[src/rtl/fwd_hazard_unit.sv]
// Operand-forwarding and load-use hazard unit for a 5-stage in-order pipeline.
// Tracks EX/MEM/WB destination info and drives forwarding selects, stall, flush and a stall counter.
module fwd_hazard_unit #(
  parameter int unsigned CNT_W = 16
) (
  input  logic             CLK,
  input  logic             RST,
  input  logic             ID_VALID,
  input  logic [4:0]       ID_RS1,
  input  logic [4:0]       ID_RS2,
  input  logic             ID_RS1_USED,
  input  logic             ID_RS2_USED,
  input  logic [4:0]       ID_RD,
  input  logic             ID_REGWRITE,
  input  logic             ID_MEMREAD,
  input  logic             BR_TAKEN,
  output logic [1:0]       FWD_A_SEL,
  output logic [1:0]       FWD_B_SEL,
  output logic             STALL,
  output logic             FLUSH,
  output logic [CNT_W-1:0] STALL_CNT
);

  // Load status only influences the load-use check while in EX, so MEM/WB carry just producer info.
  typedef struct packed {
    logic       valid;
    logic [4:0] rd;
    logic       regwrite;
  } dst_t;

  typedef struct packed {
    dst_t       dst;
    logic       memread;
    logic [4:0] rs1;
    logic [4:0] rs2;
    logic       rs1_used;
    logic       rs2_used;
  } ex_t;

  ex_t  ex_q, ex_d;
  dst_t mem_q, wb_q;
  logic [CNT_W-1:0] cnt_q;

  function automatic logic writes(input dst_t s, input logic [4:0] r);
    return s.valid && s.regwrite && (s.rd != '0) && (s.rd == r);
  endfunction

  function automatic logic [1:0] fwd_sel(input logic used, input logic [4:0] r,
                                         input logic ex_valid, input dst_t mem_s,
                                         input dst_t wb_s);
    logic [1:0] sel;
    sel = 2'd0;
    if (ex_valid && used) begin
      if (writes(mem_s, r))
        sel = 2'd1;
      else if (writes(wb_s, r))
        sel = 2'd2;
    end
    return sel;
  endfunction

  always_comb begin
    FWD_A_SEL = fwd_sel(ex_q.rs1_used, ex_q.rs1, ex_q.dst.valid, mem_q, wb_q);
    FWD_B_SEL = fwd_sel(ex_q.rs2_used, ex_q.rs2, ex_q.dst.valid, mem_q, wb_q);
  end

  always_comb begin
    FLUSH = BR_TAKEN;
    STALL = 1'b0;
    if (ID_VALID && !BR_TAKEN && ex_q.dst.valid && ex_q.memread && (ex_q.dst.rd != '0)) begin
      if ((ID_RS1_USED && (ID_RS1 == ex_q.dst.rd)) ||
          (ID_RS2_USED && (ID_RS2 == ex_q.dst.rd)))
        STALL = 1'b1;
    end
  end

  always_comb begin
    ex_d = '0;
    if (!STALL && !FLUSH) begin
      ex_d.dst.valid    = ID_VALID;
      ex_d.dst.rd       = ID_RD;
      ex_d.dst.regwrite = ID_REGWRITE;
      ex_d.memread      = ID_MEMREAD;
      ex_d.rs1          = ID_RS1;
      ex_d.rs2          = ID_RS2;
      ex_d.rs1_used     = ID_RS1_USED;
      ex_d.rs2_used     = ID_RS2_USED;
    end
  end

  always_ff @(posedge CLK) begin
    if (RST) begin
      ex_q  <= '0;
      mem_q <= '0;
      wb_q  <= '0;
      cnt_q <= '0;
    end else begin
      ex_q  <= ex_d;
      mem_q <= ex_q.dst;
      wb_q  <= mem_q;
      if (STALL && (cnt_q != '1))
        cnt_q <= cnt_q + 1'b1;
    end
  end

  assign STALL_CNT = cnt_q;

endmodule

[config.mk]
export PLATFORM = asap7
export DESIGN_NAME = fwd_hazard_unit
export DESIGN_NICKNAME = d
export VERILOG_FILES = /design/src/rtl/fwd_hazard_unit.sv
export SDC_FILE = /design/constraint.sdc
export NUM_CORES = 1
export LEC_CHECK = 0
export ABC_CLOCK_PERIOD_IN_PS = 590
export BUFFER_PORTS_ARGS = -buffer_cell BUFx3_ASAP7_75t_R
export CORE_MARGIN = 1.5
export CORE_UTILIZATION = 45
export CORNER = TC
export CTS_CLUSTER_DIAMETER = 5
export DETAILED_ROUTE_END_ITERATION = 8
export PLACE_DENSITY_LB_ADDON = 0.15
export SYNTH_ARGS = -nofsm -noshare
export SYNTH_HDL_FRONTEND = slang
export SYNTH_SLANG_ARGS = --single-unit
export TNS_END_PERCENT = 20
[constraint.sdc]
# times in ps, capacitances in fF
create_clock -name CLK -period 590 [get_ports CLK]
set_input_delay 118 -clock CLK [delete_from_list [all_inputs] [get_ports CLK]]
set_output_delay 118 -clock CLK [all_outputs]
set_load 2 [all_outputs]
---- After elaboration in Yosys (flattened, before gate mapping) ----
Cells that the tools add are included.
word-level totals
  flip-flop bits (word level) ............. 50
  output and inout bits ................... 22
operators by class
  add/sub/neg operators ................... 1
  eq/ne operators ......................... 7
  mux-type cells .......................... 8
  bitwise logic cells ..................... 1
  reduce and logical (&&, ||, !) cells .... 25
operator list
  cell                                                              number
  5-bit equality test                                               6
  1-bit logical AND                                                 18
  16-bit by 1-bit adder with 16-bit output (second input constant)  1
  16-bit != test (second input constant)                            1
  5-bit nonzero test                                                3
  2-bit two-way mux                                                 6
  1-bit logical NOT                                                 2
  1-bit two-way mux                                                 2
  2-bit OR reduction                                                1
  1-bit logical OR                                                  1
  1-bit NOT                                                         1

---- Longest topological paths before layout ----
Gate-level depths: netlist of run 1.
  depth after elaboration ................. 10
  mapped depth ............................ 7
  gate-level depth less buffers ........... 6

---- Worst setup path before layout of run 1 ----
OpenSTA, ideal clock, no wires.
  kind .................................... input to output
  start ................................... input ID_RS2[4]
  end ..................................... output STALL
  arrival ................................. 261.6 ps
  required time ........................... 472.0 ps
  slack ................................... 210.4 ps
  cell stages on the path ................. 5
  cells stage by stage .................... XNOR2x2 OR5x1 OA22x2 BUFx6f NOR2x2
on the way
  cells in the longest elaborated chain, start to end .. 5
RTL lines
  element              RTL line  RTL
  from (decl)          10        input logic [4:0] ID_RS2,
  5-bit equality test  72        (ID_RS2_USED && (ID_RS2 == ex_q.dst.rd)))
  1-bit logical AND    72
  1-bit logical OR     71        if ((ID_RS1_USED && (ID_RS1 == ex_q.dst.rd)) ||
  1-bit two-way mux    71
  1-bit two-way mux    70        if (ID_VALID && !BR_TAKEN && ex_q.dst.valid && ex_q.memread && (ex_q.dst.rd != '0)) begin
  to (decl)            19        output logic STALL,
Every way passes these cells.

---- Worst setup path in the final report of run 1 ----
  start ................................... register ex_q[18] (netlist bit)
  end ..................................... output STALL
on the way
  cells in the longest elaborated chain, start to end .. 5
  elaborated cells on any way between the ends .. 9
RTL lines
  element                                        RTL line  RTL
  from (decl)                                    40        ex_t ex_q, ex_d;
  from (signal assigned)                         93        ex_q <= '0;
  from (signal assigned)                         98        ex_q <= ex_d;
  5-bit equality test, on equally long branches  71, 72
  1-bit logical AND, on equally long branches    71, 72
  1-bit logical OR                               71
  1-bit two-way mux                              71
  1-bit two-way mux *                            70
Mark *: on every way between the ends. The rest lies on a longest branch, timed or not.

==> reports/results.ini, run 1 <==
[clock_tree]
clock_latency_ps = 57
post_cts_resized = 0
cts_setup_buffers = 0
htreeDepth = 2
cts.sinks = 50
cts_hold_buf = 0
root_buffer = BUFx2
clk_path_buf_depth = 2
tritoncts = built
cts_made_buffers = 5
path_clk_slew_ps = 45

[placed_design]
numPortBuffers = 44
post-place-ws_ps = 168
dp.cells = 323
gp_congestion = 0.532
hpwl_um = 432
placed_cell_area_um2 = 37.7

[timing]
max_freq_mhz = 2300
slew_violations = 0
finalSetupViolCount = 0
grt_setup_unrepaired = no
layout_min_cycle_time_ps = 434
skew_ps = 5.58
tightest_slew_ps = 114
setup_ws_ps = 156
max_slew_margin_pct = 64.3
finalHoldViolations = 0
fin_tns_setup_ps = 0
fin_crit_sh_pct = 73.6

[yosys]
ys_types = 30
synth-seq-cells = 50
synth_xor_xnor_area_share_pct = 16.8
async_flop_share_pct = 0
ys_top_cells_by_area = DFFHQNx1 44%, XNOR2x2 9.8%, AND2x2 6.7%, XOR2x2 4.9%, NOR2x1 4.5%
synth-simple-area-share_pct = 28.3
seq_area_frac_synth_pct = 44.4
synth_compound_area_share_pct = 5.11
synth_comb_area_leader = simple AND/OR/NAND/NOR gates
syn_nets = 249
synthCells = 226
yosys.area_share.adder_pct = 0
yosys_warnings = 1
avgSynthCellArea_um2 = 0.145
ys_dominant_reg_cell = DFFHQNx1
syn_area_um2 = 32.8
yosys.area.top_type = DFFHQNx1
synth.top_cell.area_share_pct = 44.4

[power]
vdd_drop_max_uv = 927
powerDensity_nw_per_um2 = 4310
p_leak_nw = 34.9

[drt]
firstDrtPassIters = 4
avgViaCountPerCell = 5.86
ant_nets = 0
first_iter_violations = 93
wl_per_cell_um = 1.64
topRoutingLayerUsed = M5
route.detailed.drc = 0
wl_m3_um = 230
wirelength_um = 544
wl_m2_um = 244
num_vias = 1941
m4_length_um = 39

[layout]
fillers = 401
nets = 291
syn_to_final_growth_pct = 16.7
design_area_um2 = 38.3
drive_gt1_share_pct = 43.1
antennaDiodeCount = 0
final_cell_count_no_fill = 331

[setup_path]
cp_max_fo = 11
start_kind = flop
path_class = reg2out
cp_data_required_time_ps = 472
slowest_delay_ps = 77
critPathArrivalTime_ps = 316
critPathCaptureType = primary output
path_cells = XNOR2x2 -> OR5x1 -> OA22x2 -> NOR2x2 -> BUFx3
cp_slowest_cell = DFFHQNx1

[floorplan]
die-area_um2 = 133
initial_core_util_pct = 46.3
dieHeight_um = 11.5
die_x_um = 11.5
io_pins = 45
num_rows = 31
core_area_um2 = 71.0

[global_route]
grt_pass1_vias = 1938
grt_max_degree = 21
grt_pass1_wl_um = 912
grt.total_usage_pct = 5.21
gr-total-overflow = 0

[job]
cap_viol_max_count = 0

[hold_path]
hold_class = reg2reg

[status]
outcome = completed

[cells by family after synthesis]
family	after synthesis
AOI/OAI and AO/OA	14
DFF	50
xor gates and xnor gates	34
buffers and inverters	31
and+or+nand+nor	97
[final timing paths]
check	endpoint	slack [ps]	cells past startpoint	startpoint
max	STALL	156	5	ex_q[18]
min	mem_q[0]	48	1	ex_q[13]
max reg2reg	STALL_CNT[13]	247	6	ex_q[17]
min reg2reg	mem_q[0]	48	1	ex_q[13]
[state kept, by name, indices dropped and copies added (netlist names)]
register and flops:
STALL_CNT 16, ex_q 20, mem_q 7, wb_q 7
[where the power goes]
| group | switching, mW | internal, mW |
|---|---|---|
| clock | 0.0321 | 0.0132 |
| combinational | 0.00554 | 0.0104 |
| sequential | 0.00249 | 0.101 |
| total | 0.0402 | 0.125 |
[metrics by stage]
stage | util (%) | hold slack, ps | power [mW]
after floorplan | - | 48.7 | 0.120
after global placement | 53.1 | 49.0 | 0.125
after detailed placement | 53.1 | 49.8 | 0.125
after CTS | 54.0 | 48.7 | 0.166
after global routing | 54.0 | 49.0 | 0.170
final | 54.0 | 48.4 | 0.165
[layout by cell type (no fill, tap or decap)]
| cell type | count |
|---|---|
| AND4x1 | 4 |
| AND3x1 | 7 |
| OR3x1 | 15 |
| AND2x4 | 1 |
| INVx2 | 1 |
| OA21x2 | 1 |
| NOR2x2 | 1 |
| INVx1 | 21 |
| OAI21x1 | 5 |
| AND2x2 | 25 |
| BUFx2 | 5 |
| BUFx3 | 44 |
| XNOR2x1 | 4 |
| OR2x2 | 1 |
| INVx3 | 2 |
| OA22x2 | 1 |
| AOI211x1 | 2 |
| NOR2x1 | 17 |
| OA211x2 | 1 |
| OR5x1 | 3 |
| DFFHQNx1 | 50 |
| AND3x2 | 1 |
| AND5x1 | 4 |
| XNOR2x2 | 20 |
| AO21x1 | 3 |
| BUFx4f | 1 |
| XOR2x2 | 10 |
| OR4x1 | 10 |
| NAND2x1 | 4 |
| OR5x2 | 1 |
| AOI21x1 | 1 |
| NOR3x1 | 3 |
[worst max-delay path, delay by kind of cell (launching register included)]
kind | cells | cell delay (ps)
xor+xnor | 1 | 43
compound gates | 1 | 44
simple gates | 2 | 68
buf+inv | 1 | 25
flops | 1 | 77
[layout make-up]
class	count	area, um2	area share (%)
Inverter	22	0.977	2.55
Tap cell	62	1.81	4.72
Clock inverter	2	0.146	0.381
Timing Repair Buffer	44	3.85	10.0
Sequential cell	50	14.6	38.1
Clock buffer	6	0.481	1.26
Multi-Input combinational cell	145	16.5	43.0
[Yosys cell counts, types with 2 or more instances]
cell / instances
AO21x1: 3
OR3x1: 15
NOR2x1: 17
INVx1: 21
AND5x1: 4
AOI211x1: 2
DFFHQNx1: 50
OAI21x1: 5
XNOR2x2: 20
NOR3x1: 3
XOR2x2: 10
AND4x1: 4
AND3x1: 7
OR4x1: 10
XNOR2x1: 4
AND2x2: 25
OR5x1: 3
BUFx2: 7
NAND2x1: 4
BUFx6f: 2
[layer usage]
layer  vias up  track usage [%]
M1         819                -
M2        1010             12.1
M3          84             8.98
M4          28             2.20
M5           0             2.39
M6           0                0
M7           -                0
No activity file was read; power rests on OpenSTA's default activity.
==> inputs of run 2 (changes only) <==
--- a/config.mk
+++ b/config.mk
@@ -5,7 +5,8 @@
 export SDC_FILE = /design/constraint.sdc
 export NUM_CORES = 1
 export LEC_CHECK = 0
-export ABC_CLOCK_PERIOD_IN_PS = 590
+export ABC_AREA = 1
+export ABC_CLOCK_PERIOD_IN_PS = 380
 export BUFFER_PORTS_ARGS = -buffer_cell BUFx3_ASAP7_75t_R
 export CORE_MARGIN = 1.5
 export CORE_UTILIZATION = 45
==> constraint.sdc (replaced) <==
# times in ps, capacitances in fF
create_clock -name CLK -period 380 [get_ports CLK]
set_input_delay 76 -clock CLK [delete_from_list [all_inputs] [get_ports CLK]]
set_output_delay 76 -clock CLK [all_outputs]
set_load 2 [all_outputs]
==> run 2 against run 1 <==
Non-clock buffer count up 4. Setup slack lost 130 ps. Count of clock-buffer cells in the layout grew 2. Critical path depth up 2. Sequential share of layout area shrank 6.0 points. Combinational power is 81% higher. Synthesized cell count increased by 29%. Die area increased by 14%. Clock power increased by 130%. Via count up 19%. Cell area is 19% higher. Clock skew is 0.37 ps higher. Critical path type unchanged.
==> reports/results.ini, run 2 <==
[yosys]
yosys_warnings = 1  ; unchanged
synth_compound_area_share_pct = 13.5  ; +8.4 points
ys_dominant_reg_cell = DFFHQNx1
seq_area_frac_synth_pct = 37.4  ; -7.0 points
yosys.area.top_type = DFFHQNx1
synth_common_cells = 50 x DFFHQNx1, 37 x NOR2x1, 35 x INVx1
ys_top_cells_by_area = DFFHQNx1 37%, XOR2x2 9.5%, NOR2x1 8.3%, NAND2x1 6.3%, AND2x2 5.8%
synth-simple-area-share_pct = 30.6  ; +2.3 points
yosys.area_share.adder_pct = 0  ; unchanged
synth-seq-cells = 50  ; unchanged
yosysMostFrequentCell = DFFHQNx1
avgSynthCellArea_um2 = 0.134  ; -8.1%
syn_area_um2 = 39.0  ; +19%
ys_types = 29  ; -3.3%
async_flop_share_pct = 0  ; unchanged
synth.top_cell.area_share_pct = 37.4  ; -7.0 points
synth_comb_area_leader = simple AND/OR/NAND/NOR gates
synth_xor_xnor_area_share_pct = 11.9  ; -4.9 points
synthCells = 292  ; +29%
syn_nets = 315  ; +27%

[setup_path]
rrSetupSlack_ps = 61  ; -186 ps
critPathArrivalTime_ps = 279  ; -37 ps
cp-startpoint = mem_q[2]
reg2reg_to = STALL_CNT[5]
cp_max_fo = 4  ; -7
start_kind = flop
setup.worst_path.end = FWD_A_SEL[0]
worstRegToRegCells = 8  ; +2
path_cells = XOR2x2 -> INVx1 -> AND5x1 -> AND2x2 -> INVx1 -> NOR2x1 -> BUFx3
critPathTopFamily = flip-flops
cp_data_required_time_ps = 304  ; -168 ps
critPathCaptureType = primary output
path_class = reg2out
cpMostUsedCell = INVx1
worst-path-buf-inv = 3  ; +2
cp.depth = 7  ; +2
cp_slowest_cell = DFFHQNx1
slowest_delay_ps = 77  ; about the same
r2r_start = ex_q[17]

[power]
vdd_drop_max_uv = 1990  ; +110%
total_power_mw = 0.295  ; +78%
p_leak_nw = 41.1  ; +18%
powerDensity_nw_per_um2 = 6480  ; +50%

[clock_tree]
root_buffer = BUFx2
path_clk_slew_ps = 43  ; -2 ps
clock_latency_ps = 58  ; about the same
cts.sinks = 50  ; unchanged
cts_hold_buf = 0  ; unchanged
cts_setup_buffers = 0  ; unchanged
htreeDepth = 2  ; unchanged
cts_made_buffers = 5  ; unchanged
clk_path_buf_depth = 2  ; unchanged
post_cts_resized = 0  ; unchanged
tritoncts = built

[layout]
final_common_cell = DFFHQNx1
nets = 361  ; +24%
largest-register = ex_q
utilization_pct = 53.3  ; -0.70 points
largest_reg_flops = 20  ; unchanged
syn_to_final_growth_pct = 16.5
final_cell_mix = 50 x DFFHQNx1, 48 x BUFx3, 37 x NOR2x1
final_cell_count_no_fill = 407  ; +23%
antennaDiodeCount = 0  ; unchanged
drive_gt1_share_pct = 36.9  ; -6.2 points

[drt]
firstDrtPassIters = 2  ; -2
ant_nets = 0  ; unchanged
wl_per_cell_um = 1.53  ; -7.0%
num_vias = 2302  ; +19%
m4_length_um = 32  ; -18%
first_iter_violations = 14  ; -85%
topRoutingLayerUsed = M5
avgViaCountPerCell = 5.66  ; -3.5%
wl_m3_um = 280  ; +22%
route.detailed.drc = 0  ; unchanged
wirelength_um = 622  ; +14%
wl_m2_um = 281  ; +15%

[placed_design]
dp.cells = 399  ; +24%
numPortBuffers = 44  ; unchanged
gp_congestion = 0.510  ; -4.3%
hpwl_um = 507  ; +18%

[floorplan]
die_x_um = 12.3  ; +6.7%
io_pins = 45  ; unchanged
die-area_um2 = 152  ; +14%
core_area_um2 = 85.3  ; +20%
dieHeight_um = 12.3  ; +6.7%
initial_core_util_pct = 45.7  ; -0.53 points
num_rows = 34  ; +9.7%

[timing]
skew_ps = 5.96  ; +0.372 ps
grt_setup_unrepaired = no
fin_crit_sh_pct = 93.5
slew_violations = 0  ; unchanged
fin_tns_setup_ps = 0  ; unchanged
tightest_slew_ps = 113  ; -1.21 ps
layout_min_cycle_time_ps = 355
max_freq_mhz = 2810
finalHoldViolations = 0  ; unchanged
max_slew_margin_pct = 64.7  ; +0.38 points
finalHoldWorstSlack_ps = 29.4  ; -19.0 ps
finalSetupViolCount = 0  ; unchanged

[global_route]
grt.total_usage_pct = 5.47  ; +0.26 points
grt_max_degree = 28  ; +33%
grt_pass1_vias = 2397  ; +24%
grt_pass1_wl_um = 1070  ; +18%
gr-total-overflow = 0  ; unchanged

[hold_path]
hold_class = in2reg

[status]
outcome = completed

[job]
cap_viol_max_count = 0  ; unchanged

[run 2: changes by cell type in the layout (fill, tap and decap cells not counted), sizes merged, moves of 4 or more]
| cell | change |
|---|---|
| AND3 | -4 |
| AND4 | -4 |
| AOI21 | +15 |
| BUF | +6 |
| INV | +14 |
| NAND2 | +26 |
| NAND3 | +7 |
| NOR2 | +22 |
| OAI21 | +14 |
| OR3 | -13 |
| OR4 | -8 |
| XNOR2 | -18 |
| XOR2 | +13 |
[run 2: layer usage]
metal  vias to the layer above  track usage [%]
M6                           0                0
M5                           0             1.88
M4                          29             2.06
M7                           -                0
M2                        1211             12.5
M3                          67             10.2
M1                         995                -
[run 2: worst min-delay path by stage]
stage,from,to,slack [ps],cells past startpoint
global placement,ex_q[13],mem_q[0],49,1
detailed placement,ex_q[13],mem_q[0],50,1
finish,ID_RD[3],ex_q[17],29,2
CTS,ID_RD[3],ex_q[17],28,2
global route,ID_RD[3],ex_q[17],25,2
floorplan,ex_q[13],mem_q[0],49,1
[run 2: worst register-to-register path: cells and delay by family (launching register included)]
family,cells,stage delay [ps]
and+or+nand+nor,4,116
DFF,1,81
buffers and inverters,1,46
xor gates and xnor gates,1,41
AOI/OAI and AO/OA,2,35
[run 2: through the flow]
| step | cell area, um2 | setup slack (ps) |
|---|---|---|
| final | 45.4 | 24.6 |
| after global routing | 45.4 | 11.6 |
| after CTS | 45.4 | 22.3 |
| after detailed placement | 44.3 | 56.1 |
| after global placement | 44.3 | 55.8 |
| after floorplan | 39.0 | 90.8 |
[run 2: kinds of logic after synthesis]
family                    after synthesis
buffers and inverters                  47
AOI/OAI and AO/OA                      46
xor gates and xnor gates               29
DFF                                    50
and+or+nand+nor                       120
[run 2: area by class of cell]
type	count	area, um2
Tap cell	68	1.98
Multi-Input combinational cell	195	21.9
Fill cell	470	39.8
Inverter	38	1.71
Sequential cell	50	14.6
Timing Repair Buffer	48	4.20
Clock buffer	8	1.12
[run 2: where the power goes]
part,total [mW],internal (mW),switching (mW)
registers,0.161,0.158,0.00392
clock network,0.105,0.0552,0.0493
logic,0.0287,0.0168,0.0118
total,0.295,0.230,0.0651
==> inputs of run 3 (changes only) <==
--- a/config.mk
+++ b/config.mk
@@ -8,12 +8,14 @@
 export ABC_AREA = 1
 export ABC_CLOCK_PERIOD_IN_PS = 380
 export BUFFER_PORTS_ARGS = -buffer_cell BUFx3_ASAP7_75t_R
+export CAP_MARGIN = 15
 export CORE_MARGIN = 1.5
 export CORE_UTILIZATION = 45
 export CORNER = TC
 export CTS_CLUSTER_DIAMETER = 5
 export DETAILED_ROUTE_END_ITERATION = 8
 export PLACE_DENSITY_LB_ADDON = 0.15
+export REMOVE_ABC_BUFFERS = 1
 export SYNTH_ARGS = -nofsm -noshare
 export SYNTH_HDL_FRONTEND = slang
 export SYNTH_SLANG_ARGS = --single-unit
==> run 3 against run 2 <==
Utilization down 0.22 points. Flip-flop and latch count unchanged. Power down 4.8%. Fmax about the same. Via count down 1.2%. Non-clock buffer count unchanged. Routed wire length up 1.9%. Clock skew down 0.38 ps. Sequential share of layout area up 0.13 points. Die area unchanged. Hold slack better by 0.63 ps. Cell area down 0.42%.
==> reports/results.ini, run 3 (same netlist as run 2, synthesis figures left out) <==
[drt]
route.detailed.drc = 0  ; unchanged
ant_nets = 0  ; unchanged
wl_m3_um = 288  ; +2.9%
num_vias = 2274  ; -1.2%
avgViaCountPerCell = 5.60  ; -0.97%
firstDrtPassIters = 3  ; +1
wl_m2_um = 284  ; +1.1%
wirelength_um = 634  ; +1.9%
m4_length_um = 36  ; +13%
wl_per_cell_um = 1.56  ; +2.2%
first_iter_violations = 47  ; +33

[global_route]
grt_pass1_wl_um = 1090  ; +1.4%
grt-busiest-layer = M2
use_m3_pct = 10.3  ; +0.061 points
use_m4_pct = 1.91  ; -0.16 points
gr-total-overflow = 0  ; unchanged
grt_pass1_vias = 2296  ; -4.2%
grt.total_usage_pct = 5.49  ; +0.024 points
grtUsagem2_pct = 13.0  ; +0.48 points
grt_max_degree = 28  ; unchanged

[clock_tree]
cts_hold_buf = 0  ; unchanged
clock_latency_ps = 57  ; about the same
post_cts_resized = 0  ; unchanged
clk_path_buf_depth = 2  ; unchanged
root_buffer = BUFx2
cts_made_buffers = 5  ; unchanged
htreeDepth = 2  ; unchanged
tritoncts = built
cts.sinks = 50  ; unchanged
cts_setup_buffers = 0  ; unchanged
path_clk_slew_ps = 42  ; about the same

[layout]
largest-register = ex_q
drive_gt1_share_pct = 36.7  ; -0.19 points
antennaDiodeCount = 0  ; unchanged
final_common_cell = DFFHQNx1
final_cell_mix = 50 x DFFHQNx1, 47 x BUFx3, 37 x NOR2x1
syn_to_final_growth_pct = 16.0
multi_input_area_um2 = 21.9  ; unchanged
design_area_um2 = 45.3  ; -0.42%
largest_reg_flops = 20  ; unchanged
fillers = 442  ; -6.0%
register_area_um2 = 14.6  ; unchanged
nets = 361  ; unchanged

[timing]
tightest_slew_ps = 108  ; -5.31 ps
grt_setup_unrepaired = no
finalSetupViolCount = 0  ; unchanged
slew_violations = 0  ; unchanged
setup_ws_ps = 25.0  ; +0.346 ps
finalHoldViolations = 0  ; unchanged
max_freq_mhz = 2820  ; about the same
max_slew_margin_pct = 66.4  ; +1.7 points
fin_crit_sh_pct = 93.4  ; about the same
layout_min_cycle_time_ps = 355  ; -0.346 ps
fin_tns_setup_ps = 0  ; unchanged
skew_ps = 5.58  ; -0.379 ps

[floorplan]
num_rows = 34  ; unchanged
io_pins = 45  ; unchanged
die_x_um = 12.3  ; unchanged
die-area_um2 = 152  ; unchanged
initial_core_util_pct = 45.7  ; unchanged
dieHeight_um = 12.3  ; unchanged
core_area_um2 = 85.3  ; unchanged

[power]
p_leak_nw = 40.8  ; -0.61%
clkPwrFrac_pct = 32.1  ; -3.4 points
powerDensity_nw_per_um2 = 6200  ; -4.4%
combPwrFrac_pct = 10.3  ; +0.6 points
seqPwrFrac_pct = 57.6  ; +2.8 points
internal-power_mw = 0.217  ; -5.6%
switchingPower_mw = 0.0638  ; -1.9%
netSwitchingFraction_pct = 22.8  ; +0.68 points
vdd_drop_max_uv = 2180  ; +9.7%

[job]
cap_viol_max_count = 0  ; unchanged

[placed_design]
numPortBuffers = 44  ; unchanged
hpwl_um = 511  ; +0.63%
post-place-ws_ps = 53.7  ; -2.37 ps
placed_cell_area_um2 = 44.4  ; +0.13%
gp_congestion = 0.503  ; -1.3%

[setup_path]
path_cells = XOR2x2 -> INVx1 -> AND5x1 -> AND2x2 -> INVx1 -> NOR2x1 -> BUFx3
start_kind = flop
cp_slowest_cell = DFFHQNx1
cp_max_fo = 4  ; unchanged
critPathArrivalTime_ps = 279  ; about the same
cpMostUsedCell = INVx1
critPathCaptureType = primary output
slowest_delay_ps = 76  ; about the same
path_class = reg2out
cp_data_required_time_ps = 304  ; about the same

[status]
outcome = completed

[hold_path]
hold_class = in2reg

==> run 3: cell types whose count changed in the layout (fill, tap and decap cells not counted) <==
cell and change:
BUFx10 -1, BUFx2 +1, BUFx3 -1, BUFx4f -1, BUFx6f +1
==> run 3: path summary, 6_finish.rpt <==
path | start | cells after the start | slack (ps) | end
worst max-delay path | mem_q[5] | 7 | 25 | FWD_A_SEL[0]
worst min-delay path | ID_RD[3] | 2 | 30 | ex_q[17]
worst max register to register | ex_q[16] | 8 | 58 | STALL_CNT[0]
worst min register to register | ex_q[13] | 1 | 48 | mem_q[0]
==> run 3: power groups by stage <==
stage | sequential, mW | combinational [mW] | clock, mW
final | 0.162 | 0.0289 | 0.0901
after detailed placement | 0.169 | 0.0292 | 0
after CTS | 0.162 | 0.0292 | 0.0915
after global routing | 0.162 | 0.0303 | 0.0960
after global placement | 0.169 | 0.0291 | 0
after floorplan | 0.168 | 0.0184 | 0
==> run 3: cell type report <==
cell class,instances,share of cell area [%]
Multi-Input combinational cell,195,48.3
Sequential cell,50,32.2
Inverter,38,3.77
Timing Repair Buffer,48,9.41
Clock buffer,7,1.93
Tap cell,68,4.38
==> run 3: routing by layer <==
metal | share of wire (%) | up-vias
M1 | - | 994
M2 | 45 | 1172
M3 | 45 | 77
M4 | 5.7 | 31
M5 | 3.9 | 0
M6 | 0 | 0
M7 | 0 | -
==> run 3: critical path: cells and delay by family, from the launching register on <==
| kind | cells | cell delay (ps) |
|---|---|---|
| AND/OR/NAND/NOR | 3 | 73 |
| flip-flops | 1 | 76 |
| buffers and inverters | 3 | 37 |
| XOR/XNOR | 1 | 37 |
==> run 3: per-stage QoR <==
step	util (%)	std cells	hold slack, ps	power, mW
CTS	53.1	406	28.3	0.282
detailed placement	52.1	399	49.2	0.198
global placement	52.1	399	49.0	0.198
finish	53.1	406	30.0	0.281
global route	53.1	406	24.8	0.288
floorplan	-	283	47.7	0.186
